### src/rtl/map_pkg.sv
// Shared tile-map definitions: grid geometry, cell/sprite widths and the access FSM encoding.
// Pure declarations; no latency or flow control of its own.
package map_pkg;

    localparam int GRID_W   = 20;
    localparam int GRID_H   = 15;
    localparam int CELLS    = GRID_W * GRID_H;
    localparam int ADDR_W   = 9;
    localparam int SPRITE_W = 4;
    localparam int OPS_W    = 4;

    typedef enum logic [1:0] {
        ST_CLOSED = 2'd0,
        ST_ARB    = 2'd1,
        ST_ISSUE  = 2'd2,
        ST_RESP   = 2'd3
    } map_state_t;

    function automatic logic addr_in_map(input logic [ADDR_W-1:0] addr);
        return addr < ADDR_W'(CELLS);
    endfunction

    // Row-major cell index used by the world logic when it builds addresses.
    function automatic logic [ADDR_W-1:0] cell_addr(input logic [4:0] x, input logic [3:0] y);
        return ADDR_W'(y) * ADDR_W'(GRID_W) + ADDR_W'(x);
    endfunction

endpackage

### src/rtl/frame_window.sv
// Frame-update window: opens the cycle after each vga_vs falling edge, closes on timeout or op budget.
// Latency: window_open one cycle after the edge; no backpressure, the issue pulse is always accepted.
module frame_window
    import map_pkg::*;
#(
    parameter int WINDOW_LEN = 60000,
    parameter int MAX_OPS    = 8
) (
    input  logic             clock_50,
    input  logic             reset_key,
    input  logic             vga_vs,
    input  logic             issue,
    output logic             window_open,
    output logic             win_start,
    output logic [OPS_W-1:0] ops_count
);

    localparam int               WIN_W   = $clog2(WINDOW_LEN + 1);
    localparam logic [WIN_W-1:0] WIN_LAST = WIN_W'(WINDOW_LEN - 1);
    localparam logic [OPS_W-1:0] OPS_MAX  = OPS_W'(MAX_OPS);

    logic             vs_q;
    logic             vs_fall;
    logic [WIN_W-1:0] win_cnt;
    logic [OPS_W-1:0] ops_next;

    assign vs_fall  = vs_q & ~vga_vs;
    assign ops_next = (issue && ops_count != OPS_MAX) ? ops_count + OPS_W'(1) : ops_count;

    always_ff @(posedge clock_50 or negedge reset_key) begin
        if (!reset_key) begin
            vs_q        <= 1'b1;
            win_cnt     <= '0;
            ops_count   <= '0;
            window_open <= 1'b0;
            win_start   <= 1'b0;
        end else begin
            vs_q      <= vga_vs;
            win_start <= vs_fall;
            // A new edge restarts the window even if one is already open.
            if (vs_fall) begin
                window_open <= 1'b1;
                win_cnt     <= '0;
                ops_count   <= '0;
            end else begin
                ops_count <= ops_next;
                if (window_open) begin
                    win_cnt <= win_cnt + WIN_W'(1);
                    if (win_cnt == WIN_LAST || ops_next == OPS_MAX) begin
                        window_open <= 1'b0;
                    end
                end
            end
        end
    end

endmodule

### src/rtl/map_access_arbiter.sv
// Arbitrates robot (req0) and cursor (req1) access to the single-port tile-map RAM inside the frame window.
// Latency: gnt at ARB+1, rvalid at ARB+2, one access per 3 cycles; requests are held until granted.
module map_access_arbiter
    import map_pkg::*;
#(
    parameter int WINDOW_LEN = 60000,
    parameter int MAX_OPS    = 8
) (
    input  logic                clock_50,
    input  logic                reset_key,
    input  logic                vga_vs,
    input  logic                mode,
    input  logic                req0,
    input  logic                req1,
    input  logic                we0,
    input  logic                we1,
    input  logic [ADDR_W-1:0]   addr0,
    input  logic [ADDR_W-1:0]   addr1,
    input  logic [SPRITE_W-1:0] wdata0,
    input  logic [SPRITE_W-1:0] wdata1,
    output logic                gnt0,
    output logic                gnt1,
    output logic                rvalid0,
    output logic                rvalid1,
    output logic [SPRITE_W-1:0] rdata,
    output logic                err,
    output logic [ADDR_W-1:0]   mem_addr,
    output logic                mem_we,
    output logic [SPRITE_W-1:0] mem_wdata,
    input  logic [SPRITE_W-1:0] mem_rdata,
    output logic                window_open,
    output logic [OPS_W-1:0]    ops_count
);

    map_state_t          state;
    logic                win_start;
    logic                tie_seen;
    logic                last_gnt;
    logic                winner;
    logic                rd_q;
    logic                oor_q;

    logic                tie;
    logic                first_tie;
    logic                pick1;
    logic                sel_we;
    logic                sel_ok;
    logic [ADDR_W-1:0]   sel_addr;
    logic [SPRITE_W-1:0] sel_wdata;

    frame_window #(
        .WINDOW_LEN (WINDOW_LEN),
        .MAX_OPS    (MAX_OPS)
    ) u_frame_window (
        .clock_50    (clock_50),
        .reset_key   (reset_key),
        .vga_vs      (vga_vs),
        .issue       (state == ST_ISSUE),
        .window_open (window_open),
        .win_start   (win_start),
        .ops_count   (ops_count)
    );

    // last_gnt: 0 = robot granted last, 1 = cursor. mode=1 prefers robot on the first tie of a window.
    always_comb begin
        tie       = req0 & req1;
        first_tie = ~tie_seen | win_start;
        if (tie) begin
            pick1 = first_tie ? ~mode : ~last_gnt;
        end else begin
            pick1 = req1;
        end
        sel_addr  = pick1 ? addr1  : addr0;
        sel_we    = pick1 ? we1    : we0;
        sel_wdata = pick1 ? wdata1 : wdata0;
        sel_ok    = addr_in_map(sel_addr);
    end

    // Out-of-range reads return zero rather than whatever the RAM holds past the map.
    assign rdata = ((rvalid0 | rvalid1) && !oor_q) ? mem_rdata : '0;

    always_ff @(posedge clock_50 or negedge reset_key) begin
        if (!reset_key) begin
            state     <= ST_CLOSED;
            gnt0      <= 1'b0;
            gnt1      <= 1'b0;
            rvalid0   <= 1'b0;
            rvalid1   <= 1'b0;
            err       <= 1'b0;
            mem_addr  <= '0;
            mem_we    <= 1'b0;
            mem_wdata <= '0;
            tie_seen  <= 1'b0;
            last_gnt  <= 1'b0;
            winner    <= 1'b0;
            rd_q      <= 1'b0;
            oor_q     <= 1'b0;
        end else begin
            gnt0    <= 1'b0;
            gnt1    <= 1'b0;
            rvalid0 <= 1'b0;
            rvalid1 <= 1'b0;
            err     <= 1'b0;
            mem_we  <= 1'b0;
            if (win_start) begin
                tie_seen <= 1'b0;
            end
            case (state)
                ST_CLOSED: begin
                    if (window_open) begin
                        state <= ST_ARB;
                    end
                end
                ST_ARB: begin
                    if (!window_open) begin
                        state <= ST_CLOSED;
                    end else if (req0 || req1) begin
                        gnt0      <= ~pick1;
                        gnt1      <= pick1;
                        mem_addr  <= sel_addr;
                        mem_wdata <= sel_wdata;
                        mem_we    <= sel_we & sel_ok;
                        err       <= ~sel_ok;
                        winner    <= pick1;
                        last_gnt  <= pick1;
                        rd_q      <= ~sel_we;
                        oor_q     <= ~sel_ok;
                        if (tie) begin
                            tie_seen <= 1'b1;
                        end
                        state <= ST_ISSUE;
                    end
                end
                ST_ISSUE: begin
                    rvalid0 <= rd_q & ~winner;
                    rvalid1 <= rd_q & winner;
                    state   <= ST_RESP;
                end
                ST_RESP: begin
                    state <= ST_ARB;
                end
                default: begin
                    state <= ST_CLOSED;
                end
            endcase
        end
    end

endmodule

### config.mk
export PLATFORM = asap7
export DESIGN_NAME = map_access_arbiter
export DESIGN_NICKNAME = d
export VERILOG_FILES = /design/src/rtl/map_pkg.sv /design/src/rtl/frame_window.sv /design/src/rtl/map_access_arbiter.sv
export SDC_FILE = /design/constraint.sdc
export NUM_CORES = 1
export LEC_CHECK = 0
export BUFFER_PORTS_ARGS = -buffer_cell BUFx3_ASAP7_75t_R
export CAP_MARGIN = 15
export CORE_ASPECT_RATIO = 1.2
export CORE_MARGIN = 1.5
export CORE_UTILIZATION = 55
export CORNER = TC
export CTS_CLUSTER_SIZE = 30
export DETAILED_ROUTE_END_ITERATION = 8
export GPL_TIMING_DRIVEN = 0
export HOLD_SLACK_MARGIN = 5.0
export PLACE_DENSITY = 0.88
export SLEW_MARGIN = 10
export SYNTH_ARGS = -nofsm -noshare
export SYNTH_HDL_FRONTEND = slang
export SYNTH_HIERARCHICAL = 1
export SYNTH_MINIMUM_KEEP_SIZE = 0
export SYNTH_SLANG_ARGS = --single-unit
### constraint.sdc
# times in ps, capacitances in fF
create_clock -name clock_50 -period 279 [get_ports clock_50]
set_input_delay 55.8 -clock clock_50 [delete_from_list [all_inputs] [get_ports clock_50]]
set_output_delay 55.8 -clock clock_50 [all_outputs]
set_load 2 [all_outputs]
### asap7_excerpts/config.mk
# Some lines of asap7/config.mk
# The design's config.mk overrides what is set with ?=.
export DONT_USE_CELLS          = *x1p*_ASAP7* *xp*_ASAP7*
export DONT_USE_CELLS          += SDF* ICG*
export MIN_ROUTING_LAYER       ?= M2
export MIN_CLK_ROUTING_LAYER   ?= M4
export MAX_ROUTING_LAYER       ?= M7
### asap7_excerpts/tech.lef
# Some lines of asap7/lef/asap7_tech_1x_201209.lef
LAYER M1
  TYPE ROUTING ;
  DIRECTION VERTICAL ;
  PITCH 0.036 ;
  WIDTH 0.018 ;
END M1
LAYER M2
  TYPE ROUTING ;
  DIRECTION HORIZONTAL ;
  WIDTH 0.018 ;
  PITCH 0.045 0.036 ;
END M2
LAYER M3
  TYPE ROUTING ;
  DIRECTION VERTICAL ;
  PITCH 0.036 ;
  WIDTH 0.018 ;
END M3
LAYER M4
  TYPE ROUTING ;
  DIRECTION HORIZONTAL ;
  PITCH 0.048 ;
  WIDTH 0.024 ;
END M4
LAYER M5
  TYPE ROUTING ;
  DIRECTION VERTICAL ;
  PITCH 0.048 ;
  WIDTH 0.024 ;
END M5
LAYER M6
  TYPE ROUTING ;
  DIRECTION HORIZONTAL ;
  PITCH 0.064 ;
  WIDTH 0.032 ;
END M6
LAYER M7
  TYPE ROUTING ;
  DIRECTION VERTICAL ;
  PITCH 0.064 ;
  WIDTH 0.032 ;
  TYPE ROUTING ;
  DIRECTION VERTICAL ;
END M7
# Some lines of asap7/lef/asap7sc7p5t_28_R_1x_220121a.lef
SITE asap7sc7p5t
  CLASS CORE ;
  SIZE 0.054 BY 0.270 ;
END asap7sc7p5t
### asap7_excerpts/setRC.tcl
# Some lines of asap7/setRC.tcl
# Resistance in kohm and capacitance in fF, per um of wire. Final timing uses extracted values instead.
set_layer_rc -layer M2 -resistance 4.62311E-02 -capacitance 1.84542E-01
set_layer_rc -layer M3 -resistance 3.63251E-02 -capacitance 1.53955E-01
set_layer_rc -layer M4 -resistance 2.03083E-02 -capacitance 1.89434E-01
set_layer_rc -layer M5 -resistance 1.93005E-02 -capacitance 1.71593E-01
set_layer_rc -layer M6 -resistance 1.18619E-02 -capacitance 1.76146E-01
set_layer_rc -layer M7 -resistance 1.25311E-02 -capacitance 1.47030E-01
set_wire_rc -signal -resistance 3.23151E-02 -capacitance 1.73323E-01
set_wire_rc -clock -resistance 5.13971E-02 -capacitance 1.44549E-01
### asap7_excerpts/cells.lib
/* Parts of the Liberty data used for synthesis and timing (excerpt, values as in the source).
   Cells: for some kinds of gate, the type with the most instances after synthesis. It also covers
   part of the worst setup path after synthesis. Some of that path's arcs have their delay table,
   with only the index points near the path's slews and loads. Of an arc's conditions, only those
   that set its delay on the path are kept. Units and nominal conditions, the same in each file, are
   given once. Everything else is left out. */
/* asap7/lib/NLDM/asap7sc7p5t_AO_RVT_TT_nldm_211120.lib.gz */
library (asap7sc7p5t_AO_RVT_TT_nldm_211120) {
  delay_model : table_lookup;
  capacitive_load_unit (1,ff);
  leakage_power_unit : "1pW";
  time_unit : "1ps";
  voltage_unit : "1V";
  input_threshold_pct_fall : 50;
  input_threshold_pct_rise : 50;
  nom_temperature : 25;
  nom_voltage : 0.7;
  output_threshold_pct_fall : 50;
  output_threshold_pct_rise : 50;
  slew_lower_threshold_pct_fall : 10;
  slew_lower_threshold_pct_rise : 10;
  slew_upper_threshold_pct_fall : 90;
  slew_upper_threshold_pct_rise : 90;
  operating_conditions (PVT_0P7V_25C) {
    process : 1;
    temperature : 25;
    voltage : 0.7;
  }
  lu_table_template (delay_template_7x7_x1) {
    variable_1 : input_net_transition;
    variable_2 : total_output_net_capacitance;
  }
  cell (AOI22x1_ASAP7_75t_R) {
    area : 0.1458;
    pin (Y) {
      direction : output;
      function : "(!A1 * !B1) + (!A1 * !B2) + (!A2 * !B1) + (!A2 * !B2)";
      timing () {
        related_pin : "B1";
        timing_sense : negative_unate;
        timing_type : combinational;
        when : "(!A1 * !A2 * B2)";
        cell_fall (delay_template_7x7_x1) {
          index_1 ("5, 10, 20");
          index_2 ("0.72, 1.44, 2.88");
          values ( \
            "9.24024, 11.3362, 15.4846", \
            "10.4471, 12.5551, 16.708", \
            "12.573, 14.8479, 19.1401" \
          );
        }
      }
    }
    pin (A1) {
      direction : input;
      capacitance : 1.07125;
      rise_capacitance : 1.07125;
      fall_capacitance : 1.05369;
    }
    pin (A2) {
      direction : input;
      capacitance : 1.20547;
      rise_capacitance : 1.20541;
      fall_capacitance : 1.20547;
    }
    pin (B1) {
      direction : input;
      capacitance : 0.977455;
      rise_capacitance : 0.977455;
      fall_capacitance : 0.976512;
    }
    pin (B2) {
      direction : input;
      capacitance : 1.12135;
      rise_capacitance : 1.10734;
      fall_capacitance : 1.12135;
    }
  }
}
/* asap7/lib/NLDM/asap7sc7p5t_INVBUF_RVT_TT_nldm_220122.lib.gz */
library (asap7sc7p5t_INVBUF_RVT_TT_nldm_211120) {
  lu_table_template (delay_template_7x7_x1) {
    variable_1 : input_net_transition;
    variable_2 : total_output_net_capacitance;
  }
  cell (BUFx4_ASAP7_75t_R) {
    area : 0.10206;
    pin (Y) {
      direction : output;
      function : "A";
      timing () {
        related_pin : "A";
        timing_sense : positive_unate;
        timing_type : combinational;
        cell_rise (delay_template_7x7_x1) {
          index_1 ("10, 20");
          index_2 ("2.88, 5.76");
          values ( \
            "25.4088, 29.4016", \
            "28.9771, 32.7854" \
          );
        }
      }
    }
    pin (A) {
      direction : input;
      capacitance : 0.538751;
      rise_capacitance : 0.538751;
      fall_capacitance : 0.538594;
    }
  }
  cell (INVx1_ASAP7_75t_R) {
    area : 0.04374;
    leakage_power () {
      value : 51.1588;
    }
    pin (Y) {
      direction : output;
      function : "!A";
      timing () {
        related_pin : "A";
        timing_sense : negative_unate;
        timing_type : combinational;
        cell_rise (delay_template_7x7_x1) {
          index_1 ("40, 80");
          index_2 ("1.44, 2.88, 5.76");
          values ( \
            "20.6986, 28.2361, 39.9619", \
            "28.1233, 38.7407, 54.3196" \
          );
        }
      }
    }
    pin (A) {
      direction : input;
      capacitance : 0.619928;
      rise_capacitance : 0.619928;
      fall_capacitance : 0.619647;
    }
  }
}
/* asap7/lib/NLDM/asap7sc7p5t_SEQ_RVT_TT_nldm_220123.lib */
library (asap7sc7p5t_SEQ_RVT_TT_nldm_220123) {
  cell (DFFASRHQNx1_ASAP7_75t_R) {
    area : 0.37908;
    leakage_power () {
      value : 288.555;
    }
    pin (QN) {
      direction : output;
      function : "IQN";
    }
    pin (CLK) {
      direction : input;
      capacitance : 0.462899;
      rise_capacitance : 0.462899;
      fall_capacitance : 0.461096;
    }
    pin (D) {
      direction : input;
      capacitance : 0.561679;
      rise_capacitance : 0.561679;
      fall_capacitance : 0.558755;
    }
    pin (RESETN) {
      direction : input;
      capacitance : 0.73979;
      rise_capacitance : 0.73979;
      fall_capacitance : 0.737324;
    }
    pin (SETN) {
      direction : input;
      capacitance : 1.07945;
      rise_capacitance : 1.07724;
      fall_capacitance : 1.07945;
    }
    ff (IQN,IQNN) {
      clear : "!SETN";
      clocked_on : "CLK";
      next_state : "!D";
      preset : "!RESETN";
    }
  }
}
/* asap7/lib/NLDM/asap7sc7p5t_SIMPLE_RVT_TT_nldm_211120.lib.gz */
library (asap7sc7p5t_SIMPLE_RVT_TT_nldm_211120) {
  lu_table_template (delay_template_7x7_x1) {
    variable_1 : input_net_transition;
    variable_2 : total_output_net_capacitance;
  }
  cell (AND3x1_ASAP7_75t_R) {
    area : 0.08748;
    leakage_power () {
      value : 100.76;
    }
    pin (Y) {
      direction : output;
      function : "(A * B * C)";
    }
    pin (A) {
      direction : input;
      capacitance : 0.589755;
      rise_capacitance : 0.589102;
      fall_capacitance : 0.589755;
    }
    pin (B) {
      direction : input;
      capacitance : 0.553015;
      rise_capacitance : 0.553015;
      fall_capacitance : 0.541101;
    }
    pin (C) {
      direction : input;
      capacitance : 0.55229;
      rise_capacitance : 0.55229;
      fall_capacitance : 0.539277;
    }
  }
  cell (AND4x1_ASAP7_75t_R) {
    area : 0.10206;
    pin (Y) {
      direction : output;
      function : "(A * B * C * D)";
      timing () {
        related_pin : "C";
        timing_sense : positive_unate;
        timing_type : combinational;
        cell_rise (delay_template_7x7_x1) {
          index_1 ("20, 40, 80");
          index_2 ("0.72, 1.44");
          values ( \
            "31.9729, 36.1195", \
            "35.315, 39.5005", \
            "40.4174, 44.717" \
          );
        }
      }
    }
    pin (A) {
      direction : input;
      capacitance : 0.59462;
      rise_capacitance : 0.593463;
      fall_capacitance : 0.59462;
    }
    pin (B) {
      direction : input;
      capacitance : 0.552521;
      rise_capacitance : 0.552521;
      fall_capacitance : 0.541169;
    }
    pin (C) {
      direction : input;
      capacitance : 0.549304;
      rise_capacitance : 0.549304;
      fall_capacitance : 0.53609;
    }
    pin (D) {
      direction : input;
      capacitance : 0.567779;
      rise_capacitance : 0.567779;
      fall_capacitance : 0.554802;
    }
  }
}
# Word-level counts from Yosys, hierarchy flattened
# Index checks and enable logic that the tools add are counted.
dict set report classes {
  addsub 2
  n_lt_le_gt_ge 1
  eq_ne 8
  n_mux 36
  bitwise_logic 14
  reduce_logical 9
}
# op n
set ops {}
lappend ops {{2-to-1 mux 16 bit} 2}
lappend ops {{2-to-1 mux 1 bit} 25}
lappend ops {{adder 16 x 1 -> 16 bit (second input constant)} 1}
lappend ops {{equality test 16 bit (second input constant)} 1}
lappend ops {{2-to-1 mux 4 bit} 4}
lappend ops {{less-than comparator 9 bit (second input constant)} 1}
lappend ops {{2-to-1 mux 9 bit} 1}
lappend ops {{one-hot mux 2 bit (4 select lines)} 1}
lappend ops {{inverter 1 bit} 7}
lappend ops {{2-to-1 mux 2 bit} 3}
lappend ops {{bitwise AND 1 bit} 5}
lappend ops {{adder 4 x 1 -> 4 bit (second input constant)} 1}
lappend ops {{equality test 2 bit (second input constant)} 2}
lappend ops {{equality test 4 bit (second input constant)} 1}
lappend ops {{inequality test 4 bit (second input constant)} 1}
lappend ops {{inequality test 3 bit (second input constant)} 1}
lappend ops {{AND reduction 3 bit} 1}
lappend ops {{equality test 2 x 1 -> 1 bit (second input constant)} 1}
lappend ops {{logical AND 1 bit} 2}
lappend ops {{zero test 2 bit} 1}
lappend ops {{logical OR 1 bit} 2}
lappend ops {{inequality test 2 x 1 -> 1 bit (second input constant)} 1}
lappend ops {{bitwise OR 1 bit} 2}
lappend ops {{AND reduction 2 bit} 1}
lappend ops {{2 further kinds} 2}
dict set report totals {
  reg_bits 48
  inputBits 38
}

# Longest topological paths before layout
dict set report depth {
  word_depth 10
  ltp_mapped 8
}

# Hierarchy
# The synthesis kept the hierarchy.
# module instances cells_per_inst area_each_um2 seq_area_each_um2
set modules_own_cells {}
lappend modules_own_cells {map_access_arbiter 1 135 19.304 9.477}
lappend modules_own_cells {frame_window 1 113 16.840 8.719}

# Worst setup path after synthesis
# OpenSTA, ideal clock, no wires.
dict set report synth_timing {
  path_type {flip-flop to flip-flop}
  start {register u_frame_window.window_open}
  end {register mem_we}
  arrival_ps 234.7
  t_required_ps 254.8
  setup_slack_ps 20.1
  stages_incl_launch_ff 7
  path_buffers 1
  synth_period_minus_slack_ps 258.9
  path_cell_list {DFFASRHQNx1 INVx1 AND4x1 BUFx4 AND2x2 AOI22x1 AOI21x1}
}
dict set report synth_via {
  elab_chain_len 2
}
# item line
set synth_lines {}
lappend synth_lines {{from (decl)} frame_window.sv:13} ;# output logic window_open,
lappend synth_lines {{from (signal assigned)} frame_window.sv:35} ;# window_open <= 1'b0;
lappend synth_lines {{from (signal assigned)} frame_window.sv:42} ;# window_open <= 1'b1;
lappend synth_lines {{from (signal assigned)} frame_window.sv:50} ;# window_open <= 1'b0;
lappend synth_lines {{2-to-1 mux 1 bit} map_access_arbiter.sv:115} ;# if (!window_open) begin
lappend synth_lines {{2-to-1 mux 1 bit} map_access_arbiter.sv:108} ;# case (state)
lappend synth_lines {{to (signal assigned)} map_access_arbiter.sv:122} ;# mem_we <= sel_we & sel_ok;
lappend synth_lines {{to (decl)} map_access_arbiter.sv:28} ;# output logic mem_we,
# Every way passes these cells.
# A chain may end at the register's enable or synchronous reset.

# Cells and area after synthesis, for the excerpt's cell types
# lib_cell n area_um2
set synth_cell_usage {}
lappend synth_cell_usage {DFFASRHQNx1 48 18.196}
lappend synth_cell_usage {INVx1 41 1.793}
lappend synth_cell_usage {AND3x1 24 2.100}
lappend synth_cell_usage {AND4x1 4 0.408}
lappend synth_cell_usage {AOI22x1 1 0.146}
lappend synth_cell_usage {BUFx4 1 0.102}
lappend synth_cell_usage {{other types (28)} 129 13.399}
lappend synth_cell_usage {{all cells} 248 36.144}

# Worst setup path after synthesis, arc by arc
# OpenSTA, ideal clock, no wires.
dict set report synth_path_start {
  path_type {flip-flop to flip-flop}
  launch_clock_arrival_ps 0.0
}
# lib_cell arc edges input_transition_ps fanout output_load_fF cell_delay_ps
set synth_path_arcs {}
lappend synth_path_arcs {DFFASRHQNx1 CLK->QN rise->fall 0.0 7 4.84 74.6}
lappend synth_path_arcs {INVx1 A->Y fall->rise 50.6 6 4.78 39.4}
lappend synth_path_arcs {AND4x1 C->Y rise->rise 51.3 2 1.07 38.8}
lappend synth_path_arcs {BUFx4 A->Y rise->rise 18.4 10 5.40 31.8}
lappend synth_path_arcs {AND2x2 B->Y rise->rise 19.0 1 0.98 22.6}
lappend synth_path_arcs {AOI22x1 B1->Y rise->fall 10.0 2 1.70 13.3}
lappend synth_path_arcs {AOI21x1 B->Y fall->rise 20.4 1 0.56 14.2}
dict set report synth_path_end {
  arrival_ps 234.7
  t_required_ps 254.8
  setup_slack_ps 20.1
}

==> results.toml <==
[run_status]
outcome = "complete, no violations"

[timing]
finalCritPeriodShare_pct = 97.6
rsz0062_at_grt = "false"
maxSlewViolCount = 0
max_freq_mhz = 3670
setup_violations = 0
final.setup.tns_ps = 0
maxSlewHeadroom_pct = 53.9
finClkSkew_ps = 5.36
tightest_slew_ps = 148
hold_violations = 0
min_period_ps = 272

[route]
drtIter0Drc = 74
dr_wl_m3_um = 378
drtPass1Iterations = 4
wl_m2_um = 239
drt-vias-per-instance = 6.23
drcViolationCount = 0
vias = 2730
ant_nets = 0
avgRoutedWirePerCell_um = 1.67
routed_wirelength_um = 733
highest_layer = "M5"
m4_wirelength_um = 76

[power_and_ir_drop]
power_per_cell_area_nw_per_um2 = 15300
ir_worst_vdd_v = 0.00408
leakagePower_nw = 34.7
power_mw = 0.722

[critical_path]
crit_path_frequent_cell = "BUFx6f"
cp-end-kind = "register"
worstPathRequired_ps = 318
cp_max_fo = 10
worstSetupStartpointType = "register"
rr_endpoint = "mem_wdata[3]$_DFFE_PN0P_"
cp_cell_sequence = "OR3x1, AO21x1, BUFx6f, NAND2x2, BUFx6f, AND3x1, AO221x2"
cp_slowest_cell = "DFFASRHQNx1"
ff2ff_setup_slack_ps = 7
slowest_delay_ps = 79
critical_path_class = "reg -> reg"
cpLargestDelayFamily = "simple AND/OR/NAND/NOR gates"
worstRegToRegCells = 7
cp.arrival_ps = 311
crit_buf_inv = 2
r2r-start = "winner$_DFFE_PN0P_"

[clocking]
cts_tree = "built"
cts_buffers = 5
clk_pin_slew_ps = 41
cts_max_path_buffers = 2
htree_levels = 2
cts_sinks = 48
cts_root_buf = "BUFx2"
clk_latency_ps = 55
postCtsResizedCells = 0

[cells_and_area]
seq_area_um2 = 18.2
finalNetCount = 412
final_cells = 438
n_antenna_cell = 0
drive_above_1_share_pct = 38.2
fillers = 316
multi_input_comb_area_um2 = 15.2
area_delta_synth_final_pct = 30.3

[logic_synthesis]
ys_warn_count = 33
syn_area_um2 = 36.1
yosysUniqueCellTypes = 34
ys_seq_elements = 48
ys_seq_area_share_pct = 50.3
avgSynthCellArea_um2 = 0.146
synthCells = 248

[global_routing]
grt_use_total_pct = 7.33
grt_pass1_vias = 2620
grt_pass1_wl_um = 1190
grt_max_degree = 49
overflow = 0

[die]
die_w_um = 10.4
start_util_pct = 57.0
coreArea_um2 = 63.5
io_pins = 66
fp-row-count = 32
die_area_um2 = 124
die_h_um = 11.9

[flow_run]
drv_cap = 0

[placed_design]
dp.cells = 423
place_hpwl_um = 574
place_congestion = 0.549
io_buffers = 65

[hold_path]
hold_path.class = "in -> async"
## repair_timing
action,4_1_cts,5_1_grt
setup endpoints to repair,1,12
setup buffers,1,6
endpoints found under the hold margin,1,0
pin swaps,0,1
hold buffers,1,0
## layer usage
metal  track usage [%]  up-vias
M2                15.1     1459
M1                   -     1040
M4                1.96       40
M7                   0        -
M6                   0        0
M5                2.42        0
M3                16.1      191
## synth_stat cells, drive strengths merged
| master | n | area, um^2 |
|---|---|---|
| OR5 | 2 | 0.233 |
| TIEHI | 2 | 0.0875 |
| AOI21 | 3 | 0.350 |
| XNOR2 | 1 | 0.160 |
| NOR2 | 5 | 0.437 |
| AND2 | 15 | 1.43 |
| DFFASRHQN | 48 | 18.2 |
| OR3 | 10 | 0.875 |
| NOR3 | 1 | 0.160 |
| AND3 | 25 | 2.20 |
| OAI21 | 6 | 0.700 |
| BUF | 8 | 0.889 |
| INV | 41 | 1.79 |
| OR4 | 10 | 1.02 |
| AO31 | 1 | 0.233 |
| OA211 | 1 | 0.117 |
| OA21 | 14 | 1.43 |
| AO32 | 1 | 0.117 |
| OR2 | 13 | 1.14 |
| AO21 | 16 | 1.43 |
| AOI22 | 1 | 0.146 |
| AO221 | 7 | 1.05 |
| XOR2 | 4 | 0.642 |
| AND5 | 2 | 0.233 |
| AND4 | 4 | 0.408 |
| NAND2 | 7 | 0.671 |
## registers in the layout, summed over array words and instances (netlist names)
signal and flops:
err 1, rvalid0 1, mem_wdata 4, mem_addr 9, gnt1 1, mem_we 1, rd_q 1, u_frame_window/win_cnt 16
u_frame_window/window_open 1, u_frame_window/vs_q 1, oor_q 1, u_frame_window/win_start 1, gnt0 1, rvalid1 1, tie_seen 1, winner 1
state 2, u_frame_window/ops_count 4
## cells by family after synthesis
family / share of synthesized area (%)
xor gates and xnor gates: 2.22
and+or+nand+nor: 24.4
DFF: 50.3
AOI/OAI and AO/OA: 15.4
other: 0.242
buffers and inverters: 7.42
## worst max path at each step
stage	depth (start not counted)	slack [ps]	startpoint	to
3_5_place_dp	6	6	u_frame_window/window_open$_DFF_PN0_	mem_we$_DFF_PN0_
4_1_cts	6	2	u_frame_window/window_open$_DFF_PN0_	mem_we$_DFF_PN0_
5_1_grt	4	2	u_frame_window/win_cnt[5]$_DFFE_PN0P_	u_frame_window/win_cnt[12]$_DFFE_PN0P_
6_report	7	7	winner$_DFFE_PN0P_	mem_wdata[3]$_DFFE_PN0P_
2_1_floorplan	6	20	u_frame_window/window_open$_DFF_PN0_	mem_we$_DFF_PN0_
3_3_place_gp	4	7	u_frame_window/win_cnt[3]$_DFFE_PN0P_	u_frame_window/win_cnt[14]$_DFFE_PN0P_
## report_power, final
group | total [mW] | switching (mW) | leakage (nW) | internal [mW]
Clock | 0.0966 | 0.0598 | 0.716 | 0.0369
Combinational | 0.350 | 0.163 | 26.2 | 0.187
Sequential | 0.275 | 0.0307 | 7.78 | 0.244
Total | 0.722 | 0.253 | 34.7 | 0.469
## through the flow
step	setup slack, ps	utilization, %	instance area [um^2]	hold slack [ps]
finish	6.80	74.2	47.1	12.5
global route	1.93	74.2	47.1	8.65
CTS	2.41	73.3	46.5	11.9
detailed placement	6.06	72.0	45.7	61.9
global placement	7.48	72.0	45.7	61.8
floorplan	20.1	-	38.2	29.1
## cell usage in the layout (no fill, tap or decap), drive strengths merged
| cell | count |
|---|---|
| AND2 | 15 |
| AND3 | 25 |
| AND4 | 4 |
| AND5 | 2 |
| AO21 | 16 |
| AO221 | 7 |
| AO31 | 1 |
| AO32 | 1 |
| AOI21 | 3 |
| AOI22 | 1 |
| BUF | 88 |
| DFFASRHQN | 48 |
| INV | 41 |
| NAND2 | 7 |
| NOR2 | 5 |
| NOR3 | 1 |
| OA21 | 14 |
| OA211 | 1 |
| OAI21 | 6 |
| OR2 | 13 |
| OR3 | 10 |
| OR4 | 10 |
| OR5 | 2 |
| TIEHI | 48 |
| XNOR2 | 1 |
| XOR2 | 4 |
## area by class of cell
type / instances / share of cell area [%]
tap: 64 / 3.96
timing repair buffer: 73 / 13.7
sequential: 48 / 38.6
clock buffer: 7 / 1.36
tie: 48 / 4.46
inverter: 41 / 3.81
multi-input combinational: 149 / 32.2
buffer: 8 / 1.89
## worst reg2reg max path: stages (launching register included)
cell and delay (ps):
DFFASRHQNx1 79, OR3x1 36, AO21x1 25, BUFx6f 23, NAND2x2 21, BUFx6f 25, AND3x1 26, AO221x2 22
No activity file was read; power rests on OpenSTA's default activity.
